[config.mk]
export PLATFORM = asap7
export DESIGN_NAME = voice_mixer_pwm
export DESIGN_NICKNAME = d
export VERILOG_FILES = /design/src/rtl/voice_mixer_pwm.sv
export SDC_FILE = /design/constraint.sdc
export NUM_CORES = 1
export LEC_CHECK = 0
export BUFFER_PORTS_ARGS = -buffer_cell BUFx4_ASAP7_75t_R
export CAP_MARGIN = 20
export CORE_MARGIN = 3
export CORE_UTILIZATION = 49
export CORNER = TC
export DETAILED_ROUTE_END_ITERATION = 10
export HOLD_SLACK_MARGIN = 3.0
export PLACE_DENSITY_LB_ADDON = 0.05
export RECOVER_POWER = 25
export SKIP_LAST_GASP = 1
export SYNTH_ARGS = -nofsm -noshare
export SYNTH_HDL_FRONTEND = slang
export SYNTH_SLANG_ARGS = --single-unit
[constraint.sdc]
# times in ps, capacitances in fF
create_clock -name CLOCK_50 -period 280 [get_ports CLOCK_50]
set_clock_uncertainty 10 [all_clocks]
set_input_delay 56 -clock CLOCK_50 [delete_from_list [all_inputs] [get_ports CLOCK_50]]
set_output_delay 56 -clock CLOCK_50 [all_outputs]
set_load 2 [all_outputs]
[src/rtl/voice_mixer_pwm.sv]
// voice_mixer_pwm
// Mixes the four speaker tone channels into a single PWM audio pin.
// Each voice is weighted by an envelope value, the four weighted voices are
// summed, and the sum sets the duty cycle of a 1023-cycle PWM frame.
//
// Optional feature macro: VOICE_ENVELOPE_EN
//   defined   - a rising gate loads the voice envelope to full scale, and a
//               shared prescaler then decays it by one step per tick down to 0.
//   undefined - the envelope is simply full scale while the gate is high and 0
//               otherwise (sustained tones that follow the gate).
module voice_mixer_pwm #(
    parameter int ENV_BITS  = 8,
    parameter int DECAY_DIV = 196078
) (
    input  logic                CLOCK_50,
    input  logic                reset,
    input  logic [3:0]          tone_in,
    input  logic [3:0]          gate_in,
    input  logic [3:0]          voice_en,
    output logic                pwm_out,
    output logic [ENV_BITS+1:0] level,
    output logic [3:0]          active
);

    localparam int MIX_W = ENV_BITS + 2;

    // Last count of the PWM frame: 2^MIX_W - 2, so a frame is 2^MIX_W - 1
    // cycles long and a full-scale mix of four voices still leaves low time.
    localparam logic [MIX_W-1:0]    PWM_TOP  = {{(MIX_W-1){1'b1}}, 1'b0};
    localparam logic [ENV_BITS-1:0] ENV_FULL = '1;

    // A prescaler shorter than two cycles would make every cycle a tick.
    if (DECAY_DIV < 2) begin : g_bad_decay_div
        $error("voice_mixer_pwm: DECAY_DIV must be at least 2");
    end

    // Envelope step toward zero; holds at zero instead of wrapping.
    function automatic logic [ENV_BITS-1:0] env_decay(input logic [ENV_BITS-1:0] e);
        return (e == '0) ? e : e - ENV_BITS'(1);
    endfunction

    // Unsigned sum of four voice samples, widened so 4 * full scale fits.
    function automatic logic [MIX_W-1:0] mix4(input logic [3:0][ENV_BITS-1:0] s);
        logic [MIX_W-1:0] acc;
        acc = '0;
        for (int i = 0; i < 4; i++) begin
            acc = acc + MIX_W'(s[i]);
        end
        return acc;
    endfunction

    logic [3:0][ENV_BITS-1:0] env_p0;
    logic [3:0][ENV_BITS-1:0] samp_p0;
    logic [MIX_W-1:0]         mix_sum_p1;
    logic [MIX_W-1:0]         mix_latched_p2;
    logic [MIX_W-1:0]         pwm_cnt;
    logic                     frame_end;

    // ---- stage 0: per-voice envelope ----
`ifdef VOICE_ENVELOPE_EN
    localparam int                PRE_W    = $clog2(DECAY_DIV);
    localparam logic [PRE_W-1:0]  PRE_LAST = PRE_W'(DECAY_DIV - 1);

    logic [3:0]       gate_q;
    logic [3:0]       rise;
    logic [PRE_W-1:0] presc;
    logic             tick;

    assign rise = gate_in & ~gate_q;
    assign tick = (presc == PRE_LAST);

    // Previous gate level, used to find the note-on edge.
    always_ff @(posedge CLOCK_50 or posedge reset) begin
        if (reset) begin
            gate_q <= '0;
        end else begin
            gate_q <= gate_in;
        end
    end

    // Free-running decay prescaler shared by all voices; triggers do not
    // restart it, so decay steps stay on a fixed global grid.
    always_ff @(posedge CLOCK_50 or posedge reset) begin
        if (reset) begin
            presc <= '0;
        end else if (tick) begin
            presc <= '0;
        end else begin
            presc <= presc + PRE_W'(1);
        end
    end

    // Envelope: a note-on reloads full scale (winning over a same-cycle
    // tick), otherwise each tick steps the envelope toward zero.
    always_ff @(posedge CLOCK_50 or posedge reset) begin
        if (reset) begin
            env_p0 <= '0;
        end else begin
            for (int i = 0; i < 4; i++) begin
                if (rise[i]) begin
                    env_p0[i] <= ENV_FULL;
                end else if (tick) begin
                    env_p0[i] <= env_decay(env_p0[i]);
                end
            end
        end
    end
`else
    // Envelope follows the gate directly: full scale while held, else silent.
    always_ff @(posedge CLOCK_50 or posedge reset) begin
        if (reset) begin
            env_p0 <= '0;
        end else begin
            for (int i = 0; i < 4; i++) begin
                env_p0[i] <= gate_in[i] ? ENV_FULL : '0;
            end
        end
    end
`endif

    // Voice samples: the envelope passes only while the tone is high and the
    // voice is enabled; muting never touches the envelope itself.
    always_comb begin
        for (int i = 0; i < 4; i++) begin
            samp_p0[i] = (tone_in[i] & voice_en[i]) ? env_p0[i] : '0;
        end
    end

    // Activity flags reflect the envelope, independent of tone or mute.
    always_comb begin
        for (int i = 0; i < 4; i++) begin
            active[i] = (env_p0[i] != '0);
        end
    end

    // ---- stage 1: four-voice mix ----
    // Registered sum of the weighted voices, refreshed every cycle.
    always_ff @(posedge CLOCK_50 or posedge reset) begin
        if (reset) begin
            mix_sum_p1 <= '0;
        end else begin
            mix_sum_p1 <= mix4(samp_p0);
        end
    end

    // ---- stage 2: PWM frame ----
    assign frame_end = (pwm_cnt == PWM_TOP);

    // PWM frame counter 0..PWM_TOP.
    always_ff @(posedge CLOCK_50 or posedge reset) begin
        if (reset) begin
            pwm_cnt <= '0;
        end else if (frame_end) begin
            pwm_cnt <= '0;
        end else begin
            pwm_cnt <= pwm_cnt + MIX_W'(1);
        end
    end

    // Duty value is captured only at the frame boundary so a frame never
    // changes width part-way through.
    always_ff @(posedge CLOCK_50 or posedge reset) begin
        if (reset) begin
            mix_latched_p2 <= '0;
        end else if (frame_end) begin
            mix_latched_p2 <= mix_sum_p1;
        end
    end

    // Registered comparator: exactly mix_latched_p2 high cycles per frame.
    always_ff @(posedge CLOCK_50 or posedge reset) begin
        if (reset) begin
            pwm_out <= 1'b0;
        end else begin
            pwm_out <= (pwm_cnt < mix_latched_p2);
        end
    end

    assign level = mix_latched_p2;

endmodule

[asap7_excerpts/config.mk]
# Some lines of asap7/config.mk
# The design's config.mk overrides what is set with ?=.
export DONT_USE_CELLS          = *x1p*_ASAP7* *xp*_ASAP7*
export DONT_USE_CELLS          += SDF* ICG*
export IO_PLACER_H             ?= M4
export IO_PLACER_V             ?= M5
export PLACE_DENSITY ?= 0.60
export MIN_ROUTING_LAYER       ?= M2
export MIN_CLK_ROUTING_LAYER   ?= M4
export MAX_ROUTING_LAYER       ?= M7
[asap7_excerpts/tech.lef]
# Some lines of asap7/lef/asap7_tech_1x_201209.lef
LAYER M1
  TYPE ROUTING ;
  DIRECTION VERTICAL ;
  PITCH 0.036 ;
  WIDTH 0.018 ;
END M1
LAYER M2
  TYPE ROUTING ;
  DIRECTION HORIZONTAL ;
  WIDTH 0.018 ;
  PITCH 0.045 0.036 ;
END M2
LAYER M3
  TYPE ROUTING ;
  DIRECTION VERTICAL ;
  PITCH 0.036 ;
  WIDTH 0.018 ;
END M3
LAYER M4
  TYPE ROUTING ;
  DIRECTION HORIZONTAL ;
  PITCH 0.048 ;
  WIDTH 0.024 ;
END M4
LAYER M5
  TYPE ROUTING ;
  DIRECTION VERTICAL ;
  PITCH 0.048 ;
  WIDTH 0.024 ;
END M5
LAYER M6
  TYPE ROUTING ;
  DIRECTION HORIZONTAL ;
  PITCH 0.064 ;
  WIDTH 0.032 ;
END M6
LAYER M7
  TYPE ROUTING ;
  DIRECTION VERTICAL ;
  PITCH 0.064 ;
  WIDTH 0.032 ;
  TYPE ROUTING ;
  DIRECTION VERTICAL ;
END M7
# Some lines of asap7/lef/asap7sc7p5t_28_R_1x_220121a.lef
SITE asap7sc7p5t
  CLASS CORE ;
  SIZE 0.054 BY 0.270 ;
END asap7sc7p5t
[asap7_excerpts/setRC.tcl]
# Some lines of asap7/setRC.tcl
# Resistance in kohm and capacitance in fF, per um of wire. Final timing uses extracted values instead.
set_layer_rc -layer M2 -resistance 4.62311E-02 -capacitance 1.84542E-01
set_layer_rc -layer M3 -resistance 3.63251E-02 -capacitance 1.53955E-01
set_layer_rc -layer M4 -resistance 2.03083E-02 -capacitance 1.89434E-01
set_layer_rc -layer M5 -resistance 1.93005E-02 -capacitance 1.71593E-01
set_layer_rc -layer M6 -resistance 1.18619E-02 -capacitance 1.76146E-01
set_layer_rc -layer M7 -resistance 1.25311E-02 -capacitance 1.47030E-01
set_wire_rc -signal -resistance 3.23151E-02 -capacitance 1.73323E-01
set_wire_rc -clock -resistance 5.13971E-02 -capacitance 1.44549E-01
[asap7_excerpts/cells.lib]
/* Parts of the Liberty data used for synthesis and timing (excerpt, values as in the source). It
   holds, for a selection of cell families, the type with the most instances after synthesis (run
   1). Some cells of the worst setup path after synthesis (run 1) are included. Some of that path's
   arcs have their delay table, with only the index points near the path's slews and loads. Where
   several tables fit an arc's edges, the slowest sets its delay; tables that set no delay on this
   path are left out. Units and nominal conditions, the same in each file, are given once. Other
   cells, attributes and tables are omitted. */
/* asap7/lib/NLDM/asap7sc7p5t_AO_RVT_TT_nldm_211120.lib.gz */
library (asap7sc7p5t_AO_RVT_TT_nldm_211120) {
  delay_model : table_lookup;
  capacitive_load_unit (1,ff);
  leakage_power_unit : "1pW";
  time_unit : "1ps";
  voltage_unit : "1V";
  nom_temperature : 25;
  nom_voltage : 0.7;
  operating_conditions (PVT_0P7V_25C) {
    process : 1;
    temperature : 25;
    voltage : 0.7;
  }
  lu_table_template (delay_template_7x7_x1) {
    variable_1 : input_net_transition;
    variable_2 : total_output_net_capacitance;
  }
  cell (AO21x1_ASAP7_75t_R) {
    area : 0.08748;
    pin (Y) {
      direction : output;
      function : "(A1 * A2) + (B)";
      timing () {
        related_pin : "B";
        timing_sense : positive_unate;
        timing_type : combinational;
        when : "(!A1 * A2)";
        cell_fall (delay_template_7x7_x1) {
          index_1 ("5, 10");
          index_2 ("0.72, 1.44");
          values ( \
            "20.81, 23.8612", \
            "22.0584, 25.1099" \
          );
        }
      }
    }
    pin (A1) {
      direction : input;
      capacitance : 0.556025;
      rise_capacitance : 0.556025;
      fall_capacitance : 0.547479;
    }
    pin (A2) {
      direction : input;
      capacitance : 0.57002;
      rise_capacitance : 0.57002;
      fall_capacitance : 0.56961;
    }
    pin (B) {
      direction : input;
      capacitance : 0.570737;
      rise_capacitance : 0.56451;
      fall_capacitance : 0.570737;
    }
  }
}
/* asap7/lib/NLDM/asap7sc7p5t_INVBUF_RVT_TT_nldm_220122.lib.gz */
library (asap7sc7p5t_INVBUF_RVT_TT_nldm_211120) {
  lu_table_template (delay_template_7x7_x1) {
    variable_1 : input_net_transition;
    variable_2 : total_output_net_capacitance;
  }
  cell (BUFx6f_ASAP7_75t_R) {
    area : 0.1458;
    pin (Y) {
      direction : output;
      function : "A";
      timing () {
        related_pin : "A";
        timing_sense : positive_unate;
        timing_type : combinational;
        cell_fall (delay_template_7x7_x1) {
          index_1 ("20, 40");
          index_2 ("2.88, 5.76");
          values ( \
            "21.2604, 23.4789", \
            "27.2737, 29.6023" \
          );
        }
      }
    }
    pin (A) {
      direction : input;
      capacitance : 1.20287;
      rise_capacitance : 1.20169;
      fall_capacitance : 1.20287;
    }
  }
  cell (INVx1_ASAP7_75t_R) {
    area : 0.04374;
    leakage_power () {
      value : 51.1588;
    }
    pin (Y) {
      direction : output;
      function : "!A";
    }
    pin (A) {
      direction : input;
      capacitance : 0.619928;
      rise_capacitance : 0.619928;
      fall_capacitance : 0.619647;
    }
  }
}
/* asap7/lib/NLDM/asap7sc7p5t_SEQ_RVT_TT_nldm_220123.lib */
library (asap7sc7p5t_SEQ_RVT_TT_nldm_220123) {
  lu_table_template (delay_template_7x7) {
    variable_1 : input_net_transition;
    variable_2 : total_output_net_capacitance;
  }
  cell (DFFASRHQNx1_ASAP7_75t_R) {
    area : 0.37908;
    leakage_power () {
      value : 288.555;
    }
    pin (QN) {
      direction : output;
      function : "IQN";
      timing () {
        related_pin : "CLK";
        timing_sense : non_unate;
        timing_type : rising_edge;
        cell_fall (delay_template_7x7) {
          index_1 ("5, 10");
          index_2 ("0.72, 1.44");
          values ( \
            "52.3163, 58.133", \
            "54.0278, 59.8579" \
          );
        }
      }
    }
    pin (CLK) {
      direction : input;
      capacitance : 0.462899;
      rise_capacitance : 0.462899;
      fall_capacitance : 0.461096;
    }
    pin (D) {
      direction : input;
      capacitance : 0.561679;
      rise_capacitance : 0.561679;
      fall_capacitance : 0.558755;
    }
    pin (RESETN) {
      direction : input;
      capacitance : 0.73979;
      rise_capacitance : 0.73979;
      fall_capacitance : 0.737324;
    }
    pin (SETN) {
      direction : input;
      capacitance : 1.07945;
      rise_capacitance : 1.07724;
      fall_capacitance : 1.07945;
    }
    ff (IQN,IQNN) {
      clear : "!SETN";
      clocked_on : "CLK";
      next_state : "!D";
      preset : "!RESETN";
    }
  }
}
/* asap7/lib/NLDM/asap7sc7p5t_SIMPLE_RVT_TT_nldm_211120.lib.gz */
library (asap7sc7p5t_SIMPLE_RVT_TT_nldm_211120) {
  lu_table_template (delay_template_7x7_x1) {
    variable_1 : input_net_transition;
    variable_2 : total_output_net_capacitance;
  }
  cell (AND3x1_ASAP7_75t_R) {
    area : 0.08748;
    leakage_power () {
      value : 100.76;
    }
    pin (Y) {
      direction : output;
      function : "(A * B * C)";
      timing () {
        related_pin : "C";
        timing_sense : positive_unate;
        timing_type : combinational;
        cell_fall (delay_template_7x7_x1) {
          index_1 ("10, 20, 40");
          index_2 ("0.72, 1.44");
          values ( \
            "17.0598, 19.7513", \
            "20.4921, 23.1757", \
            "25.9776, 28.7748" \
          );
        }
      }
    }
    pin (A) {
      direction : input;
      capacitance : 0.589755;
      rise_capacitance : 0.589102;
      fall_capacitance : 0.589755;
    }
    pin (B) {
      direction : input;
      capacitance : 0.553015;
      rise_capacitance : 0.553015;
      fall_capacitance : 0.541101;
    }
    pin (C) {
      direction : input;
      capacitance : 0.55229;
      rise_capacitance : 0.55229;
      fall_capacitance : 0.539277;
    }
  }
  cell (NAND2x1_ASAP7_75t_R) {
    area : 0.08748;
    leakage_power () {
      value : 91.2355;
    }
    pin (Y) {
      direction : output;
      function : "(!A) + (!B)";
    }
    pin (A) {
      direction : input;
      capacitance : 0.990183;
      rise_capacitance : 0.990183;
      fall_capacitance : 0.953971;
    }
    pin (B) {
      direction : input;
      capacitance : 0.990331;
      rise_capacitance : 0.988843;
      fall_capacitance : 0.990331;
    }
  }
  cell (OR3x1_ASAP7_75t_R) {
    area : 0.08748;
    pin (Y) {
      direction : output;
      function : "(A) + (B) + (C)";
      timing () {
        related_pin : "C";
        timing_sense : positive_unate;
        timing_type : combinational;
        cell_fall (delay_template_7x7_x1) {
          index_1 ("10, 20, 40, 80");
          index_2 ("1.44, 2.88");
          values ( \
            "32.6708, 38.621", \
            "34.7543, 40.6799", \
            "38.4776, 44.4442", \
            "43.9123, 50.0861" \
          );
        }
      }
    }
    pin (A) {
      direction : input;
      capacitance : 0.591509;
      rise_capacitance : 0.591509;
      fall_capacitance : 0.589412;
    }
    pin (B) {
      direction : input;
      capacitance : 0.553062;
      rise_capacitance : 0.541743;
      fall_capacitance : 0.553062;
    }
    pin (C) {
      direction : input;
      capacitance : 0.553348;
      rise_capacitance : 0.540973;
      fall_capacitance : 0.553348;
    }
  }
  cell (OR5x1_ASAP7_75t_R) {
    area : 0.11664;
    pin (Y) {
      direction : output;
      function : "(A) + (B) + (C) + (D) + (E)";
      timing () {
        related_pin : "E";
        timing_sense : positive_unate;
        timing_type : combinational;
        cell_fall (delay_template_7x7_x1) {
          index_1 ("10, 20");
          index_2 ("1.44, 2.88");
          values ( \
            "51.051, 58.3369", \
            "52.9409, 60.2208" \
          );
        }
      }
    }
    pin (A) {
      direction : input;
      capacitance : 0.516661;
      rise_capacitance : 0.516661;
      fall_capacitance : 0.515297;
    }
    pin (B) {
      direction : input;
      capacitance : 0.469667;
      rise_capacitance : 0.458156;
      fall_capacitance : 0.469667;
    }
    pin (C) {
      direction : input;
      capacitance : 0.468006;
      rise_capacitance : 0.456165;
      fall_capacitance : 0.468006;
    }
    pin (D) {
      direction : input;
      capacitance : 0.468636;
      rise_capacitance : 0.457041;
      fall_capacitance : 0.468636;
    }
    pin (E) {
      direction : input;
      capacitance : 0.505944;
      rise_capacitance : 0.493509;
      fall_capacitance : 0.505944;
    }
  }
}
Word-level counts from Yosys, hierarchy flattened

Cells that the tools add are included.

Output and inout port bits: 15
Logic and storage cells: 31
Register bits after elaboration: 63

Multiplexer cells: 9
Bitwise operators: 4
$lt $le $gt $ge: 1
$add $sub $neg: 4
Reductions and logical operators: 4
Eq/ne operators: 1

Operator list:

| cell                    | count |
|---|---|
| $mux W8                 | 8 |
| $reduce_bool A8 Y1      | 4 |
| $add A10 B1 Y10 const B | 1 |
| $add A10 B8 Y10         | 1 |
| $add A9 B8 Y10          | 1 |
| $eq A10 B10 Y1 const B  | 1 |
| $lt A10 B10 Y1          | 1 |
| $mux W10                | 1 |
| $add A8 B8 Y9           | 1 |
| $and A1 B1 Y1           | 4 |

Longest topological paths before layout

Gate-level depths: netlist (run 1).

Depth in word-level cells: 5
Gate-level depth with buffers: 7
Mapped depth without buffers: 5

Worst setup path after synthesis (run 1)

No wires, ideal clock.

Path kind: register to register
Start point: register pwm_cnt[1]
End point: register pwm_cnt[9]
Setup slack: 6.1 ps
Data arrival time: 255.3 ps
Stages on the path, launching flop included: 7
Path buffers: 1
Clock period less this slack: 273.9 ps
Cells stage by stage: DFFASRHQNx1 -> BUFx6f -> OR5x1 -> OR3x1 -> OR3x1 -> AND3x1 -> AO21x1

Cells in the longest elaborated chain, start to end: 2

Ends and longest elaborated chain:

| item                                              | RTL line | text |
|---|---|---|
| from (decl)                                       | 56       | `logic [MIX_W-1:0] pwm_cnt;` |
| from (signal assigned)                            | 156      | `pwm_cnt <= pwm_cnt + MIX_W'(1);` |
| $add A10 B1 Y10 or $eq A10 B10 Y1 (tied branches) | 156, 147 |  |
| $mux W10 (*)                                      | 153      | `end else if (frame_end) begin` |

Mark *: on every way between the ends. The rest lies on a longest branch, timed or not.
A chain may end at the register's enable or synchronous reset.

Worst setup path in the final report (run 1)

Start point: register pwm_cnt[4]
End point: register mix_latched_p2[8], in the netlist level[8]

Cells in the longest elaborated chain, start to end: 1

Ends and longest elaborated chain:

| item                 | RTL line | text |
|---|---|---|
| $eq A10 B10 Y1       | 147      | `assign frame_end = (pwm_cnt == PWM_TOP);` |
| to (signal assigned) | 166      | `mix_latched_p2 <= mix_sum_p1;` |
| to (decl)            | 55       | `logic [MIX_W-1:0] mix_latched_p2;` |

No other way between the ends.

Cells and area after synthesis (run 1), for the excerpt's cell types

Cells by type:

| cell                          | count | total area (sq um) |
|---|---|---|
| DFFASRHQNx1                   | 25    | 9.477 |
| INVx1                         | 21    | 0.919 |
| AND3x1                        | 15    | 1.312 |
| NAND2x1                       | 13    | 1.137 |
| OR3x1                         | 5     | 0.437 |
| AO21x1                        | 4     | 0.350 |
| BUFx6f                        | 1     | 0.146 |
| OR5x1                         | 1     | 0.117 |
| types not in the excerpt (18) | 42    | 4.374 |
| total                         | 127   | 18.269 |

Slew, load and delay along the worst setup path after synthesis (run 1)

No wires, ideal clock.

Path kind: register to register
Clock arrival at the launching flip-flop: 0.0 ps

Arcs:

| cell        | pins    | edges      | slew at the input (ps) | load (fF) | cell delay (ps) |
|---|---|---|---|---|---|
| DFFASRHQNx1 | CLK->QN | rise->fall | 0.0                    | 1.20      | 54.5 |
| BUFx6f      | A->Y    | fall->fall | 25.6                   | 5.53      | 25.0 |
| OR5x1       | E->Y    | fall->fall | 11.4                   | 2.60      | 57.2 |
| OR3x1       | C->Y    | fall->fall | 29.6                   | 2.60      | 41.4 |
| OR3x1       | C->Y    | fall->fall | 24.8                   | 1.70      | 36.7 |
| AND3x1      | C->Y    | fall->fall | 19.1                   | 0.57      | 19.6 |
| AO21x1      | B->Y    | fall->fall | 7.8                    | 0.56      | 20.8 |

Data arrival time: 255.3 ps
Data required time: 261.4 ps
Setup slack: 6.1 ps

==> results.md, run 1 <==
- Async set or reset register ratio after synthesis: 100%
- WL M3: roughly 170 um
- Crit end category: flip-flop
- Pre-CTS WS: 20.3 ps
- Hold_sp: gate_in[1]
- Util after Layout: a little over two thirds
- Min-Delay Path Class: primary input to flip-flop
- Number of placement rows: 21
- GR Util M2: about 5.2%
- M3 usage: under 10%
- Pin count of the biggest net entering global routing: 26
- Period utilization: a little over nine tenths
- Final setup fails: 0
- Clk pin slew, worst setup/hold paths: 42 ps
- Post-CTS sizing: 0
- Starting Density: roughly 53%
- DRT Pass-1 Iters: 2
- Sequential cell area: ~9.5 um2
- M4 wire len: a little under 50 um
- CTS Root Cell: BUFx2
- Xor and xnor area share after synthesis: under 10%
- GR peak layer: M3
- TritonCTS clock tree: built
- Complex-gate fraction of the synthesized area: under 10%
- Total CTS buffers: 3
- Initial DRC count: 9
- Top cell type's share of synthesized area: about 52%
- GRT Util Overall: ~3%
- PwrDens: roughly 5600 nW/um2
- Fill count: ~190
- Worst endpoint required time: just over 300 ps
- Htree depth: 1
- Worst skew pair latency: ~50 ps
- GR Util M4: 2.28%
- Critical-path cell list: OR4x1, OR4x1, BUFx6f, NAND2x1, OA21x2
- Endpoints failing hold: 0
- I/O pin count: 29
- R2R Path Start: pwm_cnt[4]
- Slowest stage cell, crit path: DFFASRHQNx1
- Antenna Nets Post-Route: 0
- DRC Markers: 0
- NumNets Final: roughly 200
- Cells after Synth: approximately 130
- Gpl congestion: just under 0.5
- Achievable Freq: approximately 3700 MHz
- Post-synthesis register bit count: 25
- Setup bufs post-CTS: 0
- Critical path class: flip-flop to flip-flop
- Final TNS setup: 0 ps
- Most area-consuming cells after synthesis: DFFASRHQNx1 52%, AND3x1 7.2%, NAND2x1 6.2%
- Share of layout cells above drive strength 1: ~35%
- Drt total wl: ~360 um
- WHS Path Cells: 2
- Max Slew Vio Count: 0
- Core ar.: around 34 um2
- Avg Inst Size Synth: 0.144 um2
- Leak Pwr: slightly above 20 nW
- Final min period: 267 ps
- Hold Path Sink: env_p0[14]
- Mapped cell area: between 15 and 20 um2
- Cell taking the most area after synthesis: DFFASRHQNx1
- Worst r2r dst: level[8]
- R2r setup slk: 13 ps
- Buffers on Ports: 28
- Longest Clk Path Bufs: 2
- Critical path's largest stage delay: 78 ps
- Avg WL per Cell: between 1.5 and 2 um
- RSZ-0062 raised after global routing: no
- Die Area: approximately 150 um2
- YS warnings: 1
- Largest family of logic cells by synthesized area: simple AND/OR/NAND/NOR gates
- Area share of fa/ha/maj cells after synthesis: about 1.4%
- CP dominant cell by count: OR4x1
- Clock sinks: 25
- R2R cell count: 5
- CP arrival: roughly 290 ps
- P&R area growth vs syn: 32.2%
- Most frequent cells in the layout: 28 x BUFx4, 25 x DFFASRHQNx1, 25 x TIEHIx1
- Simple-Gate Fraction of Synth Area: ~25%
- Antenna diodes: 0
- Leading cell type in the layout, fill and taps excluded: BUFx4
- First-pass GRT wire length: roughly 590 um
- DP Wirelength: 304 um
- CP Launch Type: flip-flop
- Die Ht: roughly 12 um
- CP max FO: 16
- Overflow after GRT: 0
- Outcome: finished clean
- Vias in the first global route: between 1,000 and 1,500
- Max-capacitance violation count: 0
- Routed vias: around 1,300
- Post-synth top flop: DFFASRHQNx1
- Seq/Total Area, Yosys: around half
- Slew Limit Headroom: approximately two thirds
- Netlist cell types: 26
- VDD IR max: 0.00328 V
- Slew @ Worst Pin: around 110 ps
- Die width: ~12 um
- Fin worst setup slack: 12.8 ps
- Routed vias/inst: 5.46
- Area of the multi-input gates: slightly below 7 um2
- Sum of routed wire segments on M2: approximately 110 um
[synth_stat cells, types with 3 or more instances]
| cell | instances |
|---|---|
| NAND2x1 | 13 |
| DFFASRHQNx1 | 25 |
| BUFx2 | 8 |
| AO21x1 | 4 |
| OR3x1 | 5 |
| OR4x1 | 4 |
| INVx1 | 21 |
| NOR2x1 | 4 |
| OA21x2 | 6 |
| AND3x1 | 15 |
| OR2x2 | 3 |
[flip-flops by register name, summed over array words and instances (netlist names)]
name / cells
env_p0: 4
pwm_cnt: 10
mix_sum_p1: 5
level: 5
pwm_out: 1
[per-stage QoR]
step / hold slack, ps / area [um2] / instances / power [mW]
after global placement: 58.5 / 23.6 / 222 / 0.0935
final: 15.7 / 24.1 / 230 / 0.136
after detailed placement: 58.7 / 23.6 / 222 / 0.0936
after CTS: 14.7 / 24.2 / 230 / 0.137
after global routing: 11.9 / 24.1 / 230 / 0.142
after floorplan: 35.6 / 19.3 / 151 / 0.0857
[power breakdown]
part           internal (mW)  switching, mW  total (mW)  leakage, nW
Sequential            0.0712       0.000755      0.0720         3.99
Clock                 0.0146         0.0298      0.0444        0.273
Combinational        0.00979         0.0101      0.0199         16.3
[metal layers]
layer / vias to the layer above / part of all wire (%)
M1: 497 / -
M4: 20 / 14
M6: 0 / 0
M7: - / 0
M5: 0 / 6.4
M3: 64 / 48
M2: 674 / 31
[cell type report]
cell class	instances	share of cell area [%]
flip-flops and latches	25	39.3
multi-input cells	69	28.6
repair buffers	44	17.6
well taps	42	5.07
tie cells	25	4.53
inverters	21	3.80
clock buffers	4	1.21
[worst max path at each step]
stage	slack, ps	endpoint	cells past startpoint	from
2_1_floorplan	6	pwm_cnt[9]	6	pwm_cnt[1]
3_3_place_gp	26	pwm_cnt[9]	5	pwm_cnt[4]
3_5_place_dp	20	pwm_cnt[9]	5	pwm_cnt[4]
4_1_cts	16	level[8]	5	pwm_cnt[4]
5_1_grt	9	level[9]	5	pwm_cnt[4]
6_report	13	level[8]	5	pwm_cnt[4]
[cells by family after synthesis]
kind of cell	Yosys count
xor+xnor	4
compound gates	13
buf+inv	32
other cells	1
flops	25
simple gates	50
fa+ha+maj	2
[critical path: cells and delay by family (launching register included)]
kind / cells / cell delay, ps
flops: 1 / 78
simple gates: 3 / 108
buf+inv: 1 / 28
compound gates: 1 / 23
[what timing repair did]
| item | in CTS | in global routing |
|---|---|---|
| setup endpoints to repair | 0 | 0 |
| hold endpoints to repair | 4 | 0 |
| hold buffers | 4 | 0 |
Power figures use the tool's default switching activity.
==> run 2: changes to the inputs <==
CORE_UTILIZATION = 54   (was 49)
clock period = 250 ps   (was 280 ps; I/O delays follow)
==> run 2 against run 1 <==
Clock power grew 14%. The run now ends with setup timing unresolved. Routed wire length grew 7.2%. Fmax grew 3.9%. Utilization grew 11 points. Global-route usage grew 0.31 points. Critical endpoint is now level[9]. Sequential power grew 12%. Register-to-register slack lost 20 ps. Die area shrank 4.7%. Power grew 13%. Non-clock buffer count grew 10.
==> results.md, run 2 (same netlist as run 1, synthesis figures left out) <==
- Outcome: finished, violations left
- Antenna diodes: 0 (unchanged)
- CP dominant cell by count: OR4x1
- Die width: 11.8 um (-2.4%)
- VDD IR max: 0.00360 V (+9.8%)
- GRT Util Overall: 3.37% (+0.31 points)
- Overflow after GRT: 0 (unchanged)
- Starting Density: 58.6% (+5.3 points)
- Max Slew Vio Count: 0 (unchanged)
- P&R area growth vs syn: 38.2%
- CTS Root Cell: BUFx2
- Pin count of the biggest net entering global routing: 26 (unchanged)
- DP Wirelength: 317 um (+4.3%)
- Violated checks: setup timing
- Period utilization: 103% (+7.4 points)
- TritonCTS clock tree: built
- Critical path's largest stage delay: 71 ps (-8 ps)
- Min-Delay Path Class: primary input to flip-flop
- Slew Limit Headroom: 67.4% (+0.48 points)
- Crit end category: flip-flop
- PwrDens: 6090 nW/um2 (+7.8%)
- Achievable Freq: 3890 MHz (+3.9%)
- Pre-CTS WS: 1.93 ps (-18.3 ps)
- Total CTS buffers: 3 (unchanged)
- Critical path class: flip-flop to flip-flop
- Biggest register: pwm_cnt
- Crit-path leading delay family: simple AND/OR/NAND/NOR gates
- Max-capacitance violation count: 0 (unchanged)
- Final min period: 257 ps (-10.0 ps)
- Drt total wl: 385 um (+7.2%)
- CP arrival: 281 ps (-9 ps)
- Gpl congestion: 0.483 (+0.19%)
- Longest Clk Path Bufs: 2 (unchanged)
- Leading cell type in the layout, fill and taps excluded: BUFx4
- Share of layout cells above drive strength 1: 39.4% (+4.8 points)
- Routed vias/inst: 5.54 (+1.6%)
- Core ar.: 31.2 um2 (-9.0%)
- Antenna Nets Post-Route: 0 (unchanged)
- Slew @ Worst Pin: 104 ps (-1.54 ps)
- Critical-path cell list: INVx1, OR4x1, OR4x1, BUFx6f, NAND2x1, OA21x2
- DRT Pass-1 Iters: 2 (unchanged)
- DRC Markers: 0 (unchanged)
- Worst endpoint required time: 274 ps (-29 ps)
- I/O pin count: 29 (unchanged)
- Die Ht: 11.8 um (-2.4%)
- NumNets Final: 213 (+4.9%)
- Fin worst setup slack: -7.21 ps (-20.0 ps)
- Fin Hold WS: 8.12 ps (-7.62 ps)
- CP max FO: 8 (-8)
- CP Launch Type: flip-flop
- Final setup fails: 6 (+6)
- GR peak layer: M3
- GR Util M4: 2.14% (-0.15 points)
- Vias in the first global route: 1,254 (+1.0%)
- Worst skew pair latency: 49 ps (about the same)
- Post-route cell area: 25.3 um2 (+4.6%)
- Slowest stage cell, crit path: DFFASRHQNx1
- Most frequent cells in the layout: 28 x BUFx4, 25 x DFFASRHQNx1, 25 x TIEHIx1
- GR Util M2: 6.09% (+0.88 points)
- Leak Pwr: 23.3 nW (+14%)
- Endpoints failing hold: 0 (unchanged)
- First-pass GRT wire length: 605 um (+3.4%)
- Total power draw: 0.154 mW (+13%)
- Clock sinks: 25 (unchanged)
- Number of placement rows: 20 (-4.8%)
- Avg WL per Cell: 1.62 um (+3.6%)
- RSZ-0062 raised after global routing: yes
- Clk pin slew, worst setup/hold paths: 42 ps (about the same)
- Htree depth: 1 (unchanged)
- Die Area: 140 um2 (-4.7%)
- CP bufs+invs: 2 (+1)
- Initial DRC count: 18 (+9)
- Routed vias: 1,319 (+5.1%)
- Buffers on Ports: 28 (unchanged)
- Final TNS setup: -28.3 ps (-28.3 ps)
- Placed standard-cell area: 23.8 um2 (+1.1%)
- M3 usage: 6.75% (+0.48 points)
- Max reg flops: 10 (unchanged)
-- run 2: through the flow --
step / instances / util [%]
floorplan: 151 / -
global placement: 223 / 76.4
detailed placement: 223 / 76.4
CTS: 236 / 79.9
global route: 238 / 80.9
finish: 238 / 80.9
-- run 2: worst paths after layout --
kind / startpoint / to / slack [ps] / cells past startpoint
max: pwm_cnt[0] / level[9] / -7 / 6
min: gate_in[2] / env_p0[22] / 8 / 2
max reg2reg: pwm_cnt[0] / level[9] / -7 / 6
min reg2reg: mix_sum_p1[7] / level[7] / 55 / 2
max in group asynchronous: reset / pwm_cnt[3] / 172 / 3
min in group asynchronous: reset / level[7] / 31 / 3
-- run 2: layout make-up --
| class | count | area [um2] |
|---|---|---|
| Tap cell | 40 | 1.17 |
| Sequential cell | 25 | 9.48 |
| Timing Repair Buffer | 54 | 5.23 |
| Multi-Input combinational cell | 69 | 7.07 |
| Tie cell | 25 | 1.09 |
| Inverter | 21 | 0.919 |
| Clock buffer | 4 | 0.292 |
| Fill cell | 141 | 5.95 |
-- run 2: report_power, final --
part / leakage, nW / internal, mW / switching [mW]
combinational: 19.1 / 0.0110 / 0.0115
clock: 0.273 / 0.0164 / 0.0343
sequential: 3.99 / 0.0797 / 0.000851
total: 23.3 / 0.107 / 0.0466
-- run 2: what timing repair did --
item,CTS,global route
hold buffers,4,0
gates resized for setup,0,3
setup endpoints to repair,7,14
hold endpoints to repair,4,0
setup buffers,5,2
pin swaps,2,4
-- run 2: routing by layer --
| layer | share of wire (%) | wire length (um) |
|---|---|---|
| M2 | 30 | 117 |
| M3 | 50 | 192 |
| M4 | 12 | 48 |
| M5 | 6.8 | 26 |
| M6 | 0 | 0 |
| M7 | 0 | 0 |
==> run 3: changes to the inputs <==
ABC_AREA = 1   (was not set)
CORE_UTILIZATION = 56   (was 54)
==> run 3 against run 2 <==
The flow now finishes without violations. Synthesized area grew 18%. Worst hold slack lost 1.7 ps. Routed wire length shrank 4.7%. Cell count grew 4.2%. Flip-flop and latch count is the same. Sequential power grew 2%. Critical endpoint is now level[1]. Largest cell class is now multi-input gates.
==> results.md, run 3 <==
- Fin Hold WS: 6.39 ps (-1.72 ps)
- DRC Markers: 0 (unchanged)
- PwrDens: 5830 nW/um2 (-4.2%)
- Async set or reset register ratio after synthesis: 100% (unchanged)
- Placed standard-cell area: 26.5 um2 (+11%)
- Cell taking the most area after synthesis: DFFASRHQNx1
- WL M3: 184 um (-4.2%)
- Biggest register: pwm_cnt
- Post-synthesis register bit count: 25 (unchanged)
- Max Slew Vio Count: 0 (unchanged)
- Htree depth: 1 (unchanged)
- Achievable Freq: 4130 MHz (+6.3%)
- Critical path class: flip-flop to output port
- CP max FO: 3 (-5)
- Starting Density: 59.1% (+0.58 points)
- Worst endpoint required time: 190 ps (-84 ps)
- Routed vias/inst: 5.13 (-7.5%)
- R2R Path Start: pwm_cnt[0]
- Mapped cell area: 21.6 um2 (+18%)
- Hold_sp: gate_in[1]
- Core ar.: 36.6 um2 (+17%)
- Number of placement rows: 22 (+10%)
- YS warnings: 1 (unchanged)
- Antenna Nets Post-Route: 0 (unchanged)
- WHS Path Cells: 2 (unchanged)
- Vias in the first global route: 1,310 (+4.5%)
- First-pass GRT wire length: 598 um (-1.2%)
- Final min period: 242 ps (-15.3 ps)
- Die Area: 149 um2 (+6.8%)
- Final TNS setup: 0 ps (+28.3 ps)
- CP arrival: 182 ps (-99 ps)
- RSZ-0062 raised after global routing: no
- CP Launch Type: flip-flop
- Top cell type's share of synthesized area: 43.8% (-8.0 points)
- Antenna diodes: 0 (unchanged)
- Longest Clk Path Bufs: 2 (unchanged)
- Drt total wl: 367 um (-4.7%)
- GRT Util Overall: 3.10% (-0.26 points)
- Die width: 12.2 um (+3.4%)
- VDD IR max: 0.00258 V (-28%)
- Total power draw: 0.160 mW (+4.2%)
- Critical path's largest stage delay: 79 ps (+8 ps)
- R2R cell count: 7 (+1)
- Util after Layout: 75.1% (-5.8 points)
- Leak Pwr: 23.7 nW (+1.8%)
- Most frequent cells in the layout: 28 x BUFx4, 25 x DFFASRHQNx1, 25 x TIEHIx1
- M4 wire len: 64 um (+33%)
- Most area-consuming cells after synthesis: DFFASRHQNx1 44%, NAND2x1 8.1%, NOR2x2 6.1%
- Critical-path cell list: INVx1, BUFx4
- Final setup fails: 0 (-6)
- Period utilization: 96.7% (-6.1 points)
- Critical path launch point: level[1]
- Most numerous cell in the Yosys netlist: DFFASRHQNx1
- Cells after Synth: 141 (+11%)
- Initial DRC count: 17 (-1)
- DR top layer: M5
- Slowest stage cell, crit path: DFFASRHQNx1
- Avg WL per Cell: 1.48 um (-8.5%)
- Buffers on Ports: 28 (unchanged)
- Outcome: finished clean
- I/O pin count: 29 (unchanged)
- Avg Inst Size Synth: 0.153 um2 (+6.6%)
- Die Ht: 12.2 um (+3.4%)
- DRT Pass-1 Iters: 2 (unchanged)
- DP Wirelength: 313 um (-1.3%)
- Max reg flops: 10 (unchanged)
- Post-route cell area: 27.5 um2 (+8.8%)
- Total CTS buffers: 3 (unchanged)
- TritonCTS clock tree: built
- Inst Count DP: 236 (+5.8%)
- Pin count of the biggest net entering global routing: 26 (unchanged)
- Clock sinks: 25 (unchanged)
- Slew Limit Headroom: 66.0% (-1.4 points)
- Fin worst setup slack: 8.13 ps (+15.3 ps)
- Clk pin slew, worst setup/hold paths: 45 ps (+3 ps)
- Final std cells w/o fill: 248 (+4.2%)
- Endpoints failing hold: 0 (unchanged)
- Synth top cells by count: 25 x DFFASRHQNx1, 20 x NAND2x1, 14 x INVx1, 10 x NOR2x1, 10 x OAI21x1
- Share of layout cells above drive strength 1: 45.1% (+5.7 points)
- P&R area growth vs syn: 27.0%
- Post-synth top flop: DFFASRHQNx1
- Routed vias: 1,271 (-3.6%)
- Worst skew pair latency: 50 ps (about the same)
- CTS Root Cell: BUFx2
- Gpl congestion: 0.493 (+1.9%)
- Pre-CTS WS: 11.5 ps (+9.53 ps)
- Min-Delay Path Class: primary input to flip-flop
- Netlist cell types: 23 (-12%)
- Slew @ Worst Pin: 109 ps (+4.37 ps)
- Max-capacitance violation count: 0 (unchanged)
- Leading cell type in the layout, fill and taps excluded: BUFx4
- Seq/Total Area, Yosys: 43.8% (-8.0 points)
- NumNets Final: 219 (+2.8%)
- Sum of routed wire segments on M2: 112 um (-4.3%)
- Overflow after GRT: 0 (unchanged)
- Crit end category: output port
[run 3: cell types whose count changed after synthesis, moves of 5 or more]
| cell | delta |
|---|---|
| NOR2x2 | +9 |
| AND3x4 | +6 |
| NAND2x2 | +5 |
| OAI21x1 | +9 |
| NOR2x1 | +6 |
| OR3x1 | -5 |
| NAND2x1 | +7 |
| AOI21x1 | +5 |
| AND3x1 | -15 |
| AND2x2 | +5 |
| INVx1 | -7 |
[run 3: kinds of logic after synthesis]
group,Yosys count,synth area share [%]
AO/OA/AOI/OAI,20,10.5
XOR/XNOR,4,3.03
flip-flops,25,43.8
AND/OR/NAND/NOR,61,32.5
other,1,0.202
buffers and inverters,30,9.91
[run 3: layout make-up]
cell class	count	area, um2
tie cells	25	1.09
multi-input cells	85	10.0
flip-flops and latches	25	9.48
repair buffers	44	4.20
inverters	21	1.09
clock inverters	1	0.0875
clock buffers	3	0.219
well taps	44	1.28
fillers	169	9.10
[run 3: timing repair]
action                     in CTS  in global routing
setup buffers                   1                  0
hold buffers                    4                  3
hold endpoints to repair        4                  3
resized for setup               1                  1
setup endpoints to repair       6                  1
[run 3: critical path: cells and delay by family, from the launching register on]
family / cells / cell delay, ps
buf+inv: 2 / 51
flops: 1 / 79
[run 3: worst paths after layout]
check | slack, ps | end
max in group asynchronous | 172 | pwm_cnt[1]
setup / recovery | 8 | level[1]
hold reg to reg | 39 | level[8]
hold / removal | 6 | env_p0[14]
min in group asynchronous | 27 | pwm_cnt[4]
setup reg to reg | 11 | pwm_cnt[9]
[run 3: where the power goes]
part	switching (mW)	internal, mW
Sequential	0.00176	0.0802
Clock	0.0374	0.0145
Combinational	0.0131	0.0132
Total	0.0523	0.108
[run 3: metal layers]
| layer | vias up | GRT usage [%] |
|---|---|---|
| M6 | 0 | 0 |
| M3 | 52 | 6.24 |
| M5 | 0 | 0.730 |
| M4 | 13 | 2.95 |
| M1 | 521 | - |
| M2 | 685 | 5.29 |
| M7 | - | 0 |
